<file path="config.mk">
export PLATFORM = asap7
export DESIGN_NAME = sig_monitor
export DESIGN_NICKNAME = d
export VERILOG_FILES = /design/src/rtl/sig_monitor_pkg.sv /design/src/rtl/sig_monitor_lamp_decode.sv /design/src/rtl/sig_monitor.sv
export SDC_FILE = /design/constraint.sdc
export NUM_CORES = 1
export LEC_CHECK = 0
export BUFFER_PORTS_ARGS = -buffer_cell BUFx4_ASAP7_75t_R
export CORE_ASPECT_RATIO = 0.5
export CORE_MARGIN = 1
export CORE_UTILIZATION = 35
export CORNER = BC
export DETAILED_ROUTE_END_ITERATION = 7
export PLACE_DENSITY = 0.63
export SYNTH_ARGS = -nofsm -noshare
export SYNTH_HDL_FRONTEND = slang
export SYNTH_HIERARCHICAL = 1
export SYNTH_MINIMUM_KEEP_SIZE = 0
export SYNTH_SLANG_ARGS = --single-unit
export TNS_END_PERCENT = 10
</file>
<file path="constraint.sdc">
# times in ps, capacitances in fF
create_clock -name clock -period 450 [get_ports clock]
set_clock_uncertainty 10 [all_clocks]
set_input_delay 90 -clock clock [delete_from_list [all_inputs] [get_ports clock]]
set_output_delay 90 -clock clock [all_outputs]
set_load 0.5 [all_outputs]
</file>
<file path="src/rtl/sig_monitor_pkg.sv">
// rtl/sig_monitor_pkg.sv - shared light codes, monitor states, fault codes and lamp patterns
package sig_monitor_pkg;

    // Light codes driven by the controller (shared with sig_control)
    localparam logic [1:0] LIGHT_RED    = 2'd0;
    localparam logic [1:0] LIGHT_YELLOW = 2'd1;
    localparam logic [1:0] LIGHT_GREEN  = 2'd2;
    localparam logic [1:0] LIGHT_BAD    = 2'd3;

    typedef enum logic [1:0] {
        ST_HOLD    = 2'd0,
        ST_MONITOR = 2'd1,
        ST_FAULT   = 2'd2
    } state_t;

    // Fault codes, numbered by priority (lowest number wins)
    localparam logic [2:0] FC_NONE         = 3'd0;
    localparam logic [2:0] FC_CONFLICT     = 3'd1;
    localparam logic [2:0] FC_INVALID      = 3'd2;
    localparam logic [2:0] FC_TRANSITION   = 3'd3;
    localparam logic [2:0] FC_SHORT_YELLOW = 3'd4;
    localparam logic [2:0] FC_SHORT_ALLRED = 3'd5;

    // One-hot lamp drive {R,Y,G}
    localparam logic [2:0] LAMP_R   = 3'b100;
    localparam logic [2:0] LAMP_Y   = 3'b010;
    localparam logic [2:0] LAMP_G   = 3'b001;
    localparam logic [2:0] LAMP_OFF = 3'b000;

    // Legal per-road steps: hold, G->Y, Y->R, R->G
    function automatic logic legal_step(input logic [1:0] prev, input logic [1:0] cur);
        return (prev == cur)
            || (prev == LIGHT_GREEN  && cur == LIGHT_YELLOW)
            || (prev == LIGHT_YELLOW && cur == LIGHT_RED)
            || (prev == LIGHT_RED    && cur == LIGHT_GREEN);
    endfunction

endpackage

</file>
<file path="src/rtl/sig_monitor_lamp_decode.sv">
// rtl/sig_monitor_lamp_decode.sv - 2-bit light code to one-hot {R,Y,G} lamp drive
//   code : light code (RED/YELLOW/GREEN, 3 invalid)
//   lamp : one-hot lamp drive, 3'b000 for the invalid code
module lamp_decode
    import sig_monitor_pkg::*;
(
    input  logic [1:0] code,
    output logic [2:0] lamp
);

    always_comb begin
        lamp = LAMP_OFF;
        case (code)
            LIGHT_RED:    lamp = LAMP_R;
            LIGHT_YELLOW: lamp = LAMP_Y;
            LIGHT_GREEN:  lamp = LAMP_G;
            default:      lamp = LAMP_OFF;
        endcase
    end

endmodule

</file>
<file path="src/rtl/sig_monitor.sv">
// rtl/sig_monitor.sv - traffic-light safety monitor with latched fault and red flash
//   clock      : single clock, rising edge
//   clear_n    : synchronous active-low reset
//   HIGHWAY    : highway light code from controller
//   COUNTRY    : country light code from controller
//   HW_LAMP    : highway lamp drive {R,Y,G}
//   CT_LAMP    : country lamp drive {R,Y,G}
//   FAULT      : latched fault flag
//   FAULT_CODE : first fault detected, 0 = none
module sig_monitor
    import sig_monitor_pkg::*;
#(
    parameter int YMIN       = 3,
    parameter int ALLRED_MIN = 2,
    parameter int FLASH_HALF = 4
) (
    input  logic       clock,
    input  logic       clear_n,
    input  logic [1:0] HIGHWAY,
    input  logic [1:0] COUNTRY,
    output logic [2:0] HW_LAMP,
    output logic [2:0] CT_LAMP,
    output logic       FAULT,
    output logic [2:0] FAULT_CODE
);

    localparam int YW = $clog2(YMIN + 1);
    localparam int AW = $clog2(ALLRED_MIN + 1);
    localparam int FW = $clog2(2 * FLASH_HALF);

    localparam logic [YW-1:0] YSAT  = YW'(YMIN);
    localparam logic [AW-1:0] ASAT  = AW'(ALLRED_MIN);
    localparam logic [FW-1:0] FHALF = FW'(FLASH_HALF);
    localparam logic [FW-1:0] FLAST = FW'(2 * FLASH_HALF - 1);

    state_t        state_q, state_d;
    logic [1:0]    hw_cur, ct_cur, hw_prev, ct_prev;
    logic [YW-1:0] hw_ycnt, ct_ycnt;
    logic [AW-1:0] ar_cnt;
    logic [FW-1:0] fcnt_q, fcnt_d, fcnt_nxt;
    logic [2:0]    hw_lamp_d, ct_lamp_d, code_d;
    logic [2:0]    hw_dec, ct_dec;
    logic [2:0]    fault_now;
    logic          conflict, invalid, bad_step, short_y, short_ar;

    lamp_decode u_hw_decode (.code(hw_cur), .lamp(hw_dec));
    lamp_decode u_ct_decode (.code(ct_cur), .lamp(ct_dec));

    // Counters are advanced from cur, so during a cycle they hold the run
    // length ending at prev -- exactly what the Y->R and R->G checks need.
    always_ff @(posedge clock) begin
        if (!clear_n) begin
            state_q    <= ST_HOLD;
            hw_cur     <= LIGHT_RED;
            ct_cur     <= LIGHT_RED;
            hw_prev    <= LIGHT_RED;
            ct_prev    <= LIGHT_RED;
            hw_ycnt    <= '0;
            ct_ycnt    <= '0;
            ar_cnt     <= '0;
            fcnt_q     <= '0;
            HW_LAMP    <= LAMP_R;
            CT_LAMP    <= LAMP_R;
            FAULT_CODE <= FC_NONE;
        end else begin
            state_q    <= state_d;
            hw_prev    <= hw_cur;
            ct_prev    <= ct_cur;
            hw_cur     <= HIGHWAY;
            ct_cur     <= COUNTRY;
            hw_ycnt    <= (hw_cur != LIGHT_YELLOW) ? '0 :
                          (hw_ycnt == YSAT) ? YSAT : hw_ycnt + 1'b1;
            ct_ycnt    <= (ct_cur != LIGHT_YELLOW) ? '0 :
                          (ct_ycnt == YSAT) ? YSAT : ct_ycnt + 1'b1;
            ar_cnt     <= (hw_cur != LIGHT_RED || ct_cur != LIGHT_RED) ? '0 :
                          (ar_cnt == ASAT) ? ASAT : ar_cnt + 1'b1;
            fcnt_q     <= fcnt_d;
            HW_LAMP    <= hw_lamp_d;
            CT_LAMP    <= ct_lamp_d;
            FAULT_CODE <= code_d;
        end
    end

    assign FAULT = (state_q == ST_FAULT);

    // Safety checks on the current sample pair
    always_comb begin
        conflict = (hw_cur != LIGHT_RED) && (ct_cur != LIGHT_RED);
        invalid  = (hw_cur == LIGHT_BAD) || (ct_cur == LIGHT_BAD);
        bad_step = !legal_step(hw_prev, hw_cur) || !legal_step(ct_prev, ct_cur);
        short_y  = (hw_prev == LIGHT_YELLOW && hw_cur == LIGHT_RED && hw_ycnt < YSAT)
                || (ct_prev == LIGHT_YELLOW && ct_cur == LIGHT_RED && ct_ycnt < YSAT);
        short_ar = ((hw_prev == LIGHT_RED && hw_cur == LIGHT_GREEN)
                 || (ct_prev == LIGHT_RED && ct_cur == LIGHT_GREEN)) && (ar_cnt < ASAT);

        fault_now = FC_NONE;
        if (conflict)
            fault_now = FC_CONFLICT;
        else if (invalid)
            fault_now = FC_INVALID;
        else if (state_q == ST_MONITOR) begin
            // prev is only meaningful once HOLD has passed
            if (bad_step)
                fault_now = FC_TRANSITION;
            else if (short_y)
                fault_now = FC_SHORT_YELLOW;
            else if (short_ar)
                fault_now = FC_SHORT_ALLRED;
        end
    end

    // Next state, fault capture and lamp register inputs
    always_comb begin
        state_d   = state_q;
        code_d    = FAULT_CODE;
        fcnt_d    = fcnt_q;
        fcnt_nxt  = (fcnt_q == FLAST) ? '0 : fcnt_q + 1'b1;
        hw_lamp_d = hw_dec;
        ct_lamp_d = ct_dec;

        case (state_q)
            ST_HOLD:    state_d = (fault_now != FC_NONE) ? ST_FAULT : ST_MONITOR;
            ST_MONITOR: if (fault_now != FC_NONE) state_d = ST_FAULT;
            ST_FAULT:   state_d = ST_FAULT;
            default:    state_d = ST_HOLD;
        endcase

        if (state_d == ST_FAULT) begin
            if (state_q != ST_FAULT) begin
                // Entry edge: the offending sample is replaced by the first red phase
                code_d    = fault_now;
                fcnt_d    = '0;
                hw_lamp_d = LAMP_R;
                ct_lamp_d = LAMP_R;
            end else begin
                fcnt_d    = fcnt_nxt;
                hw_lamp_d = (fcnt_nxt < FHALF) ? LAMP_R : LAMP_OFF;
                ct_lamp_d = (fcnt_nxt < FHALF) ? LAMP_R : LAMP_OFF;
            end
        end else if (state_q == ST_HOLD) begin
            hw_lamp_d = LAMP_R;
            ct_lamp_d = LAMP_R;
        end
    end

endmodule

</file>
---- Word-level counts from Yosys, hierarchy flattened ----
Index checks and enable logic that the tools add are counted.
storage, ports and cells
  output and inout bits ................... 10
  bits in writable memories ............... 0
  bits in latches ......................... 0
  register bits ........................... 28
  memories kept ........................... 0
  input port bits ......................... 6
  word-level logic and storage cells ...... 102
  bits in read-only memories .............. 0
cells by class
  div/mod/pow operators ................... 0
  bitwise operators ....................... 1
  multiply operators ...................... 0
  muxes and demuxes ....................... 22
  reduce and logical (&&, ||, !) cells .... 36
  equality and inequality tests ........... 22
  shift operators ......................... 0
  add/sub/neg operators ................... 4
  magnitude comparators ................... 4
operators with widths
  operator                                                count
  2-to-1 mux 3 bit                                        14
  == test 2 bit (second input constant)                   11
  one-hot mux 3 bit (3 select lines)                      2
  logical OR 1 bit                                        11
  == test 2 x 1 -> 1 bit (second input constant)          5
  logical AND 1 bit                                       10
  zero test 2 bit                                         5
  2-to-1 mux 2 bit                                        5
  adder 2 x 1 -> 2 bit (second input constant)            3
  less-than comparator 2 bit (second input constant)      3
  one-hot mux 2 bit (3 select lines)                      1
  OR reduction 2 bit                                      3
  == test 2 bit                                           2
  inequality test 2 x 1 -> 1 bit (second input constant)  2
  nonzero test 2 bit                                      2
  adder 3 x 1 -> 3 bit (second input constant)            1
  == test 3 bit (second input constant)                   1
  less-than comparator 3 bit (second input constant)      1
  nonzero test 3 bit                                      1
  OR reduction 3 bit                                      1
  zero test 1 bit                                         2
  inequality test 2 bit (second input constant)           1
  AND reduction 2 bit                                     1
  NOT 1 bit                                               1

---- Longest topological paths before layout ----
Gate-level depths: netlist of run 1.
  depth after elaboration ................. 16
  gate-level depth with buffers ........... 7
  depth with buffers taken out ............ 6

---- Modules after synthesis ----
Netlist of run 1, hierarchy kept.
modules (own cells, without submodules)
  module       seq. area each (um2)  cells each  times used  area each (um2)
  sig_monitor  8.165                 151         1           19.158
  lamp_decode  0.000                 4           2           0.379

---- Worst setup path before layout of run 1 ----
No wires, ideal clock.
  path kind ............................... register -> register
  start ................................... register ct_cur[0]
  end ..................................... register FAULT_CODE[1]
  slack ................................... 230.8 ps
  buffers on the path ..................... 0
  setup time .............................. 10.1 ps
  arrival time ............................ 199.2 ps
  required time ........................... 429.9 ps
  clock period less this slack ............ 219.2 ps
  cell stages (with the launch flop) ...... 7
  path through ............................ DFFHQNx1 -> AND2x4 -> AO33x2 -> AO221x1 -> OA31x2 -> OR3x1 -> OA211x2
between the ends
  word-level cells in the longest chain between the ends .. 16
  elaborated cells between the ends (all ways) .. 32
  those cells by class .................... 5 x eq/ne; 9 x mux; 18 x reduce/logical
RTL lines
  item                                        line                                    RTL
  start, declared                             sig_monitor.sv:37                       logic [1:0] hw_cur, ct_cur, hw_prev, ct_prev;
  start signal, assigned                      sig_monitor.sv:55                       ct_cur <= LIGHT_RED;
  start signal, assigned                      sig_monitor.sv:70                       ct_cur <= COUNTRY;
  == test 2 x 1 -> 1 bit                      sig_monitor_pkg.sv:33                   || (prev == LIGHT_GREEN && cur == LIGHT_YELLOW)
  logical AND 1 bit                           sig_monitor_pkg.sv:33
  logical OR 1 bit                            sig_monitor_pkg.sv:33
  logical OR 1 bit                            sig_monitor_pkg.sv:34                   || (prev == LIGHT_YELLOW && cur == LIGHT_RED)
  logical OR 1 bit                            sig_monitor_pkg.sv:35                   || (prev == LIGHT_RED && cur == LIGHT_GREEN);
  zero test 1 bit                             sig_monitor.sv:90                       bad_step = !legal_step(hw_prev, hw_cur) || !legal_step(ct_prev, ct_cur);
  logical OR 1 bit                            sig_monitor.sv:90
  2-to-1 mux 3 bit                            sig_monitor.sv:103                      if (bad_step)
  2-to-1 mux 3 bit                            sig_monitor.sv:101                      else if (state_q == ST_MONITOR) begin
  2-to-1 mux 3 bit                            sig_monitor.sv:99                       else if (invalid)
  2-to-1 mux 3 bit *                          sig_monitor.sv:97                       if (conflict)
  nonzero test 3 bit                          sig_monitor.sv:122, sig_monitor.sv:123
  2-to-1 mux 2 bit, on equally long branches  sig_monitor.sv:123, sig_monitor.sv:122
  one-hot mux 2 bit (3 select lines)          sig_monitor.sv:121                      case (state_q)
  == test 2 bit                               sig_monitor.sv:128                      if (state_d == ST_FAULT) begin
  AND reduction 2 bit (no line)               --
  end signal, assigned                        sig_monitor.sv:80                       FAULT_CODE <= code_d;
  end, declared                               sig_monitor.sv:24                       output logic [2:0] FAULT_CODE
Mark *: on every way between the ends. The rest lies on a longest branch, timed or not.
A chain may end at the register's enable or synchronous reset.

---- Final worst setup path of run 1 ----
  start ................................... register state_q[1]
  end ..................................... output port FAULT
between the ends
  word-level cells in the longest chain between the ends .. 1
RTL lines
  item                    line               RTL
  start, declared         sig_monitor.sv:36  state_t state_q, state_d;
  start signal, assigned  sig_monitor.sv:66  state_q <= state_d;
  == test 2 bit           sig_monitor.sv:84  assign FAULT = (state_q == ST_FAULT);
  end, declared           sig_monitor.sv:23  output logic FAULT,
No other way between the ends.

==> key figures, run 1 <==
Outcome
  – Status: finished, final reports clean

Die
  – Initial Util: a little over a third
  – CORE AREA: about 55 um2
  – DIE WIDTH: 12.7 um
  – Die Height: 7.33 um
  – Die area: ~93 um2
  – Row count: 19
  – # IOs: 16

CTS
  – # clock sinks: 28
  – # resized after CTS: 0
  – H-tree levels: 1
  – CTS clk-pin slew, worst paths: 21 ps
  – Setup bufs post-CTS: 0
  – Root Buffer: BUFx4
  – Later-pin clock latency in the skew report: 41 ps
  – Hold_buf cts: 0
  – Worst-case clock buffer depth: 2
  – CTS Buf Count: 3
  – CTS tree: done

Synthesis
  – Syn nets: between 150 and 200
  – Flops & latches, synth: 28
  – Mapped Cells: around 160
  – Yosys top cell area share: 41.0%
  – Largest cells by area after synthesis: DFFHQNx1 (41%), AND2x2 (7.0%), INVx1 (5.3%)
  – Seq/Total Area, Yosys: around two fifths
  – Synth Area per Inst: between 0.1 and 0.15 um2
  – Cell taking the most area after synthesis: DFFHQNx1
  – Synthesis Warnings: 34
  – Syn Std Cell Area: around 20 um2
  – Synth unique cells: 31

STA
  – Fmax: 3.90 GHz
  – Final WS setup: slightly below 200 ps
  – Setup-failing EPs final: 0
  – Max-slew violation count: 0
  – Final hold vios: 0
  – Final worst path period share: 57.0%
  – Max-slew headroom: 82.6%
  – Setup TNS: 0 ps
  – Min Clock Period, post-route: between 200 and 300 ps
  – Worst Tran Pin Value: 55.5 ps
  – Unrepaired setup endpoints after global routing: false

Detailed routing
  – Via/cell ratio: 6.04
  – # DRC: 0
  – Antenna Nets Post-Route: 0
  – DR pass1 iterations: 4
  – Via count: approximately 1300
  – Post-Route WL: 313 um
  – Routed wire length per instance: 1.49 um
  – First-iteration detailed-routing DRC count: between 40 and 50

Global routing
  – M2 Track Usage GR: 9.79%
  – M4 usage: 2.03%
  – Grt total ovfl: 0
  – First-pass GRT wire length: 526 um
  – M3 GRT Util: under 10%
  – Global-route layer with the greatest usage: M2
  – Gr usage total: under 10%
  – Vias in the first global route: roughly 1200
  – Largest net degree at the start of global routing: 25

Setup path
  – Largest stage delay, worst path: roughly 59 ps
  – Critical-path maximum fanout: 9
  – Worst EP required: 350 ps
  – Worst Setup SP: state_q[1]$_SDFF_PN0_
  – Launching point of the worst reg2reg path: ct_cur[0]$_SDFF_PN0_
  – Critical path, cell by cell: INVx1 > AND2x2 > BUFx4
  – Slowest CP cell: DFFHQNx1
  – Critical path class: reg2out
  – Critical Path End Type: output port
  – Startpoint Class: register
  – CP Data Arrival Time: around 160 ps

Placement
  – IO buf count: 15
  – DP Worst Slack: approximately 220 ps
  – DP Wirelength: 237 um
  – Placed insts: 207
  – Placed cell area: between 20 and 25 um2
  – Placer Congestion: 0.538

Pwr
  – Power density over cell area: 8610 nW/um2
  – Peak supply drop: 0.00270 V
  – Static leakage: between 10 and 15 nW

Final layout
  – Leading cell type in the layout, fill and taps excluded: DFFHQNx1
  – Share of cells above drive strength 1: between 30% and 40%
  – Area Growth Syn to Fin: 12.2%
  – Most frequent cells in the layout: DFFHQNx1 (28), INVx1 (24), BUFx4 (18)
  – Design area: approximately 22 um2
  – Finished Layout Cells: 210
  – Nets: 180
  – Ant. Diodes: 0

Job
  – Max-cap violations: 0

Hold path
  – Worst hold start: ar_cnt[0]$_SDFF_PP0_
  – Worst hold path type: reg2reg
[final timing paths]
path / end / slack [ps] / depth (start not counted)
setup / recovery: FAULT / 194 / 3
hold / removal: ar_cnt[0]$_SDFF_PP0_ / 29 / 1
setup reg to reg: HW_LAMP[1]$_SDFF_PP0_ / 227 / 6
hold reg to reg: ar_cnt[0]$_SDFF_PP0_ / 29 / 1
[cell usage after synthesis]
cell type	instances
OAI21x1	1
AO32x1	4
XNOR2x2	1
AO221x1	1
INVx2	4
BUFx2	3
AO33x2	1
XOR2x2	1
INVx3	2
AND3x1	4
AO21x1	9
AND5x1	2
OA31x2	1
AOI21x1	2
NOR2x2	1
AND2x4	3
OR3x1	8
NAND2x1	4
AND2x2	16
OA211x2	6
NOR2x1	11
DFFHQNx1	28
OA22x2	1
OR2x2	4
INVx1	24
AND4x2	1
AND4x1	6
OR3x4	2
BUFx6f	2
OA21x2	2
OR4x1	4
[flip-flops by register name (all words and copies together), names as in the netlist]
register	flops
hw_prev	2
CT_LAMP	3
ar_cnt	2
FAULT_CODE	3
ct_prev	2
hw_ycnt	2
ct_ycnt	2
hw_cur	2
fcnt_q	3
HW_LAMP	3
ct_cur	2
state_q	2
[cell type report]
| class | count | area [um2] |
|---|---|---|
| inverters | 30 | 1.43 |
| repair buffers | 15 | 1.53 |
| clock buffers | 3 | 0.306 |
| well taps | 38 | 1.11 |
| fillers | 276 | 32.2 |
| flip-flops and latches | 28 | 8.16 |
| multi-input cells | 96 | 9.81 |
[cell families after synthesis]
kind of cell	count (synthesis)	synth area share (%)
flops	28	41.0
xor+xnor	2	1.61
buf+inv	35	9.74
simple gates	66	31.8
compound gates	28	15.9
[layer usage]
| metal | vias up | routed length [um] |
|---|---|---|
| M7 | - | 0 |
| M3 | 60 | 140 |
| M2 | 643 | 140 |
| M4 | 7 | 24 |
| M1 | 559 | - |
| M6 | 0 | 0 |
| M5 | 0 | 8 |
[report_power, final]
| part | switching (mW) | internal [mW] |
|---|---|---|
| clock | 0.0268 | 0.0163 |
| sequential | 0.00649 | 0.101 |
| combinational | 0.0196 | 0.0226 |
[metrics by stage]
| step | power, mW | utilization [%] | hold slack [ps] |
|---|---|---|---|
| after global routing | 0.198 | 41.0 | 30.8 |
| after detailed placement | 0.153 | 40.4 | 28.7 |
| after CTS | 0.194 | 41.0 | 29.3 |
| after floorplan | 0.145 | - | 27.0 |
| after global placement | 0.153 | 40.4 | 28.1 |
| final | 0.192 | 41.0 | 29.5 |
[critical path, delay by kind of cell, from the launching register on]
family / cells / cell delay (ps)
flops: 1 / 59
buf+inv: 2 / 34
simple gates: 1 / 21
(Power assumes the default switching activity.)
==> inputs of run 2 (changes only) <==
==> constraint.sdc (replaced) <==
# times in ps, capacitances in fF
create_clock -name clock -period 250 [get_ports clock]
set_clock_uncertainty 10 [all_clocks]
set_input_delay 50 -clock clock [delete_from_list [all_inputs] [get_ports clock]]
set_output_delay 50 -clock clock [all_outputs]
set_load 0.5 [all_outputs]
==> run 2 against run 1 <==
Die area stayed put. Clock-buffer cell count unchanged. Hold slack got worse by 15 ps. Utilization did not move. First-iteration DRC count increased by 42%. Final area stayed put. Critical path depth grew 3. Sequential share of layout area unchanged. Largest power group unchanged.
==> key figures, run 2 (synthesis results as in run 1) <==
Placement
  – Placer Congestion: 0.538 (about the same)
  – IO buf count: 15 (unchanged)
  – DP Wirelength: 238 um (+0.38%)

CTS
  – CTS clk-pin slew, worst paths: 21 ps (about the same)
  – Later-pin clock latency in the skew report: 41 ps (about the same)
  – Hold_buf cts: 0 (unchanged)
  – # clock sinks: 28 (unchanged)
  – # resized after CTS: 0 (unchanged)
  – Setup bufs post-CTS: 0 (unchanged)
  – H-tree levels: 1 (unchanged)
  – Root Buffer: BUFx4
  – Worst-case clock buffer depth: 2 (unchanged)
  – CTS tree: done
  – CTS Buf Count: 3 (unchanged)

Global routing
  – Vias in the first global route: 1237 (+2.8%)
  – Gr usage total: 4.41% (about the same)
  – Largest net degree at the start of global routing: 25 (unchanged)
  – Grt total ovfl: 0 (unchanged)
  – First-pass GRT wire length: 532 um (+1.1%)

Die
  – Initial Util: 36.5% (unchanged)
  – # IOs: 16 (unchanged)
  – CORE AREA: 54.6 um2 (unchanged)
  – Die area: 92.9 um2 (unchanged)
  – Die Height: 7.33 um (unchanged)
  – Row count: 19 (unchanged)
  – DIE WIDTH: 12.7 um (unchanged)

Detailed routing
  – Routed wire length per instance: 1.48 um (-0.64%)
  – First-iteration detailed-routing DRC count: 64 (+42%)
  – WL M2: 139 um (-0.71%)
  – DR WL M4: 24 um (unchanged)
  – # DRC: 0 (unchanged)
  – Antenna Nets Post-Route: 0 (unchanged)
  – DR pass1 iterations: 4 (unchanged)
  – Post-Route WL: 311 um (-0.64%)
  – Via/cell ratio: 6.21 (+2.8%)
  – Via count: 1305 (+2.8%)
  – DR WL M3: 138 um (-1.4%)

Pwr
  – Power density over cell area: 15500 nW/um2 (+80%)
  – Static leakage: 14.9 nW (unchanged)
  – Overall Power: 0.347 mW (+80%)
  – Peak supply drop: 0.00444 V (+65%)

Final layout
  – Most frequent cells in the layout: DFFHQNx1 (28), INVx1 (24), BUFx4 (18)
  – Leading cell type in the layout, fill and taps excluded: DFFHQNx1
  – Nets: 180 (unchanged)
  – Ant. Diodes: 0 (unchanged)
  – Share of cells above drive strength 1: 37.2% (unchanged)
  – Area Growth Syn to Fin: 12.2% (unchanged)

STA
  – Unrepaired setup endpoints after global routing: false
  – Min Clock Period, post-route: 223 ps
  – Fmax: ~4.5 GHz
  – Final hold vios: 0 (unchanged)
  – Final worst path period share: 89.3%
  – Setup TNS: 0 ps (unchanged)
  – Hold_ws: 14.0 ps (-15.5 ps)
  – Setup-failing EPs final: 0 (unchanged)
  – Worst Tran Pin Value: 53.7 ps (-1.85 ps)
  – Max-slew violation count: 0 (unchanged)
  – Max-slew headroom: 83.2% (+0.58 points)

Setup path
  – Critical path, cell by cell: AND2x4 > AO33x2 > AO221x1 > OA31x2 > OR4x1 > AOI21x1
  – Worst EP required: 272 ps (-78 ps)
  – Critical path class: reg2reg
  – Launching point of the worst reg2reg path: ct_cur[0]$_SDFF_PN0_
  – R2R Path End: fcnt_q[2]$_SDFFE_PN0P_
  – Critical-path maximum fanout: 7 (-2)
  – Critical Path End Type: register
  – Worst-case reg-to-reg path depth: 6 (unchanged)
  – Slowest CP cell: DFFHQNx1
  – Flop2flop setup slack: 27 ps (-200 ps)
  – Largest stage delay, worst path: 56 ps (-3 ps)
  – CP Data Arrival Time: 245 ps (+89 ps)
  – Startpoint Class: register

Hold path
  – Worst Hold Endpoint: ct_cur[0]$_SDFF_PN0_
  – Hold path cells: 2 (+1)
  – Worst hold path type: in2reg
  – Worst hold start: COUNTRY[0]

Outcome
  – Status: finished, final reports clean

Job
  – Max-cap violations: 0 (unchanged)
==> run 2: worst max-delay path by stage <==
stage	from	endpoint	slack, ps	depth (start not counted)
2_1_floorplan	ct_cur[0]$_SDFF_PN0_	FAULT_CODE[1]$_SDFFE_PN0P_	31	6
3_3_place_gp	ct_cur[0]$_SDFF_PN0_	FAULT_CODE[1]$_SDFFE_PN0P_	27	6
3_5_place_dp	ct_cur[0]$_SDFF_PN0_	FAULT_CODE[1]$_SDFFE_PN0P_	25	6
4_1_cts	ct_cur[0]$_SDFF_PN0_	fcnt_q[2]$_SDFFE_PN0P_	28	6
5_1_grt	hw_cur[1]$_SDFF_PN0_	fcnt_q[2]$_SDFFE_PN0P_	23	6
6_report	ct_cur[0]$_SDFF_PN0_	fcnt_q[2]$_SDFFE_PN0P_	27	6
==> run 2: cell type report <==
type	count	area, um2
multi-input cells	96	9.81
repair buffers	15	1.53
clock buffers	3	0.306
well taps	38	1.11
flip-flops and latches	28	8.16
inverters	30	1.43
fillers	256	32.2
==> run 2: report_power, final <==
group	internal [mW]	switching [mW]	total, mW	leakage [nW]
clock	0.0293	0.0486	0.0779	0.228
sequential	0.181	0.0116	0.193	4.49
combinational	0.0407	0.0353	0.0760	10.1
total	0.251	0.0955	0.347	14.9
==> run 2: metrics by stage <==
| step | setup WS, ps | std cells | util (%) | area [um2] |
|---|---|---|---|---|
| floorplan | 30.8 | 159 | - | 19.9 |
| global placement | 26.6 | 207 | 40.4 | 22.0 |
| detailed placement | 24.6 | 207 | 40.4 | 22.0 |
| CTS | 28.0 | 210 | 41.0 | 22.4 |
| global route | 22.9 | 210 | 41.0 | 22.4 |
| finish | 26.8 | 210 | 41.0 | 22.4 |
==> run 2: worst max-delay path, delay by kind of cell (launching register included) <==
kind / cells / cell delay [ps]
AOI/OAI and AO/OA: 4 / 93
DFF: 1 / 56
and+or+nand+nor: 2 / 53
==> run 2: per-layer routing <==
layer  global-route usage (%)  vias up  share of wire (%)
M1                          -      559                  -
M2                       9.66      685                 45
M3                       8.65       52                 44
M4                       1.99        9                7.7
M5                       1.16        0                2.6
M6                          0        0                  0
M7                          0        -                  0
==> inputs of run 3 (changes only) <==
--- a/config.mk
+++ b/config.mk
@@ -5,6 +5,7 @@
 export SDC_FILE = /design/constraint.sdc
 export NUM_CORES = 1
 export LEC_CHECK = 0
+export ABC_AREA = 1
 export BUFFER_PORTS_ARGS = -buffer_cell BUFx4_ASAP7_75t_R
 export CORE_ASPECT_RATIO = 0.5
 export CORE_MARGIN = 1
==> run 3 against run 2 <==
Die area up 6.1%. Via count decreased by 4.8%. Hold slack lost 1.4 ps. Sequential power about the same. Utilization grew 0.78 points. First-iteration DRC count fell by 69%. Critical path type unchanged. Largest power group unchanged.
==> key figures, run 3 <==
Outcome
  – Status: finished, final reports clean

CTS
  – H-tree levels: 1 (unchanged)
  – Worst-case clock buffer depth: 2 (unchanged)
  – CTS Buf Count: 3 (unchanged)
  – # resized after CTS: 0 (unchanged)
  – Setup bufs post-CTS: 0 (unchanged)
  – Later-pin clock latency in the skew report: 42 ps (about the same)
  – CTS tree: done
  – Root Buffer: BUFx4
  – Hold_buf cts: 0 (unchanged)
  – CTS clk-pin slew, worst paths: 22 ps (about the same)
  – # clock sinks: 28 (unchanged)

Placement
  – Placer Congestion: 0.506 (-5.9%)
  – DP Wirelength: 242 um (+1.6%)
  – IO buf count: 15 (unchanged)
  – Placed insts: 231 (+12%)
  – Placed cell area: 24.4 um2 (+11%)

STA
  – Min Clock Period, post-route: 240 ps (+16.9 ps)
  – Hold_ws: 12.6 ps (-1.42 ps)
  – Worst Tran Pin Value: 64.0 ps (+10.3 ps)
  – Final worst path period share: 96.0% (+6.7 points)
  – Unrepaired setup endpoints after global routing: false
  – Max-slew headroom: 80.0% (-3.2 points)
  – Setup TNS: 0 ps (unchanged)
  – Final hold vios: 0 (unchanged)
  – Setup-failing EPs final: 0 (unchanged)
  – Max-slew violation count: 0 (unchanged)
  – Fmax: 4.16 GHz (-7.0%)

Global routing
  – Largest net degree at the start of global routing: 16 (-36%)
  – First-pass GRT wire length: 492 um (-7.5%)
  – Vias in the first global route: 1176 (-4.9%)
  – Grt total ovfl: 0 (unchanged)
  – Gr usage total: 3.99% (-0.42 points)

Setup path
  – Worst Setup SP: ct_cur[0]$_SDFF_PN0_
  – Critical-path maximum fanout: 6 (-1)
  – Flop2flop setup slack: 10 ps (-17 ps)
  – R2R Path End: fcnt_q[1]$_SDFFE_PN0P_
  – Critical path endpoint: fcnt_q[1]$_SDFFE_PN0P_
  – Critical path class: reg2reg
  – Startpoint Class: register
  – Launching point of the worst reg2reg path: ct_cur[0]$_SDFF_PN0_
  – CP Data Arrival Time: 261 ps (+16 ps)
  – Critical Path End Type: register
  – Worst EP required: 271 ps (about the same)
  – Worst-case reg-to-reg path depth: 10 (+4)

Final layout
  – Share of cells above drive strength 1: 34.4% (-2.9 points)
  – Most frequent cells in the layout: DFFHQNx1 (26), INVx1 (26), NOR2x1 (24)
  – Nets: 202 (+12%)
  – Finished Layout Cells: 235 (+12%)
  – Design area: 24.8 um2 (+11%)
  – Ant. Diodes: 0 (unchanged)
  – Area Growth Syn to Fin: 15.7%

Synthesis
  – Synth Area per Inst: 0.124 um2 (-0.96%)
  – Yosys top cell area share: 38.0% (-3.0 points)
  – Post-synth ARST share: 0% (unchanged)
  – Syn nets: 179 (+8.5%)
  – Predominant post-synthesis flop cell: DFFHQNx1
  – Seq/Total Area, Yosys: 38.0% (-3.0 points)
  – Syn Std Cell Area: 21.5 um2 (+7.8%)
  – Mapped Cells: 173 (+8.8%)
  – Synthesis Warnings: 34 (unchanged)
  – Synth unique cells: 28 (-9.7%)
  – Cell taking the most area after synthesis: DFFHQNx1
  – Flops & latches, synth: 28 (unchanged)
  – Largest cells by area after synthesis: DFFHQNx1 (38%), NOR2x1 (9.8%), NAND2x1 (6.1%)
  – Count leader, synth: DFFHQNx1
  – Synth cell count leaders: DFFHQNx1 (28), INVx1 (26), NOR2x1 (24)

Detailed routing
  – Via count: 1242 (-4.8%)
  – Antenna Nets Post-Route: 0 (unchanged)
  – Post-Route WL: 291 um (-6.4%)
  – DR pass1 iterations: 2 (-2)
  – Via/cell ratio: 5.29 (-15%)
  – Routed wire length per instance: 1.24 um (-16%)
  – # DRC: 0 (unchanged)
  – First-iteration detailed-routing DRC count: 20 (-69%)

Die
  – CORE AREA: 59.5 um2 (+9.0%)
  – Die area: 98.5 um2 (+6.1%)
  – # IOs: 16 (unchanged)
  – DIE WIDTH: 13.1 um (+3.2%)
  – Die Height: 7.54 um (+2.8%)
  – Row count: 20 (+1)
  – Initial Util: 36.1% (-0.42 points)

Pwr
  – Peak supply drop: 0.00530 V (+19%)
  – Overall Power: 0.392 mW (+13%)
  – Static leakage: 15.8 nW (+6.3%)
  – Power density over cell area: 15800 nW/um2 (+1.9%)

Job
  – Max-cap violations: 0 (unchanged)

Hold path
  – Worst hold path type: in2reg
[run 3: cell types whose count changed in the layout (fill, tap and decap cells not counted), sizes merged, moves of 7 or more]
cell / before / now
OR3: 10 / 1
NOR2: 12 / 27
AND4: 7 / 0
NAND2: 4 / 19
BUF: 18 / 27
AOI21: 2 / 9
[run 3: per-stage QoR]
stage	setup slack [ps]	utilization [%]
floorplan	7.28	-
global placement	9.20	41.0
detailed placement	7.93	41.0
CTS	6.14	41.7
global route	3.31	41.7
finish	9.88	41.7
[run 3: cell type report]
cell class                 instances  area, um2
clock buffer                       4      0.423
inverter                          34       1.74
sequential                        28       8.19
multi-input combinational        106       11.0
fill                             283       34.7
tap                               40       1.17
timing repair buffer              23       2.35
[run 3: kinds of logic (layout without fill, tap and decap cells)]
logic type,Yosys count,after routing,share of synthesized area [%]
flip-flops,28,28,38.0
XOR/XNOR,1,1,0.747
buffers and inverters,39,61,10.9
AO/OA/AOI/OAI,31,31,16.1
AND/OR/NAND/NOR,74,74,34.2
[run 3: worst min-delay path by stage]
stage | from | endpoint | slack (ps) | cells after the start
2_1_floorplan | FAULT_CODE[1]$_SDFFE_PN0P_ | FAULT_CODE[1]$_SDFFE_PN0P_ | 23 | 1
3_3_place_gp | FAULT_CODE[1]$_SDFFE_PN0P_ | FAULT_CODE[1]$_SDFFE_PN0P_ | 25 | 1
3_5_place_dp | FAULT_CODE[1]$_SDFFE_PN0P_ | FAULT_CODE[1]$_SDFFE_PN0P_ | 25 | 1
4_1_cts | HIGHWAY[0] | hw_cur[0]$_SDFF_PN0_ | 12 | 2
5_1_grt | COUNTRY[1] | ct_cur[1]$_SDFF_PN0_ | 12 | 2
6_report | HIGHWAY[1] | hw_cur[1]$_SDFF_PN0_ | 13 | 2
[run 3: routing by layer]
| layer | track usage (%) | wire length [um] |
|---|---|---|
| M7 | 0 | 0 |
| M2 | 8.49 | 121 |
| M5 | 1.59 | 9 |
| M6 | 0 | 0 |
| M3 | 7.84 | 141 |
| M4 | 1.65 | 18 |
[run 3: worst max-delay path, stage by stage (launching register included)]
cell      delay [ps]
DFFHQNx2          59
NOR2x1            18
NOR2x2            13
NAND2x1           16
NOR2x1            11
NAND3x1           18
OAI21x1           13
OAI21x1           25
BUFx3             24
NAND3x1           10
AOI21x1           10
[run 3: report_power, final]
| group | internal (mW) | total [mW] | leakage [nW] | switching [mW] |
|---|---|---|---|---|
| clock | 0.0388 | 0.0906 | 0.315 | 0.0518 |
| combinational | 0.0487 | 0.107 | 10.9 | 0.0582 |
| sequential | 0.185 | 0.195 | 4.58 | 0.0102 |
| total | 0.272 | 0.392 | 15.8 | 0.120 |
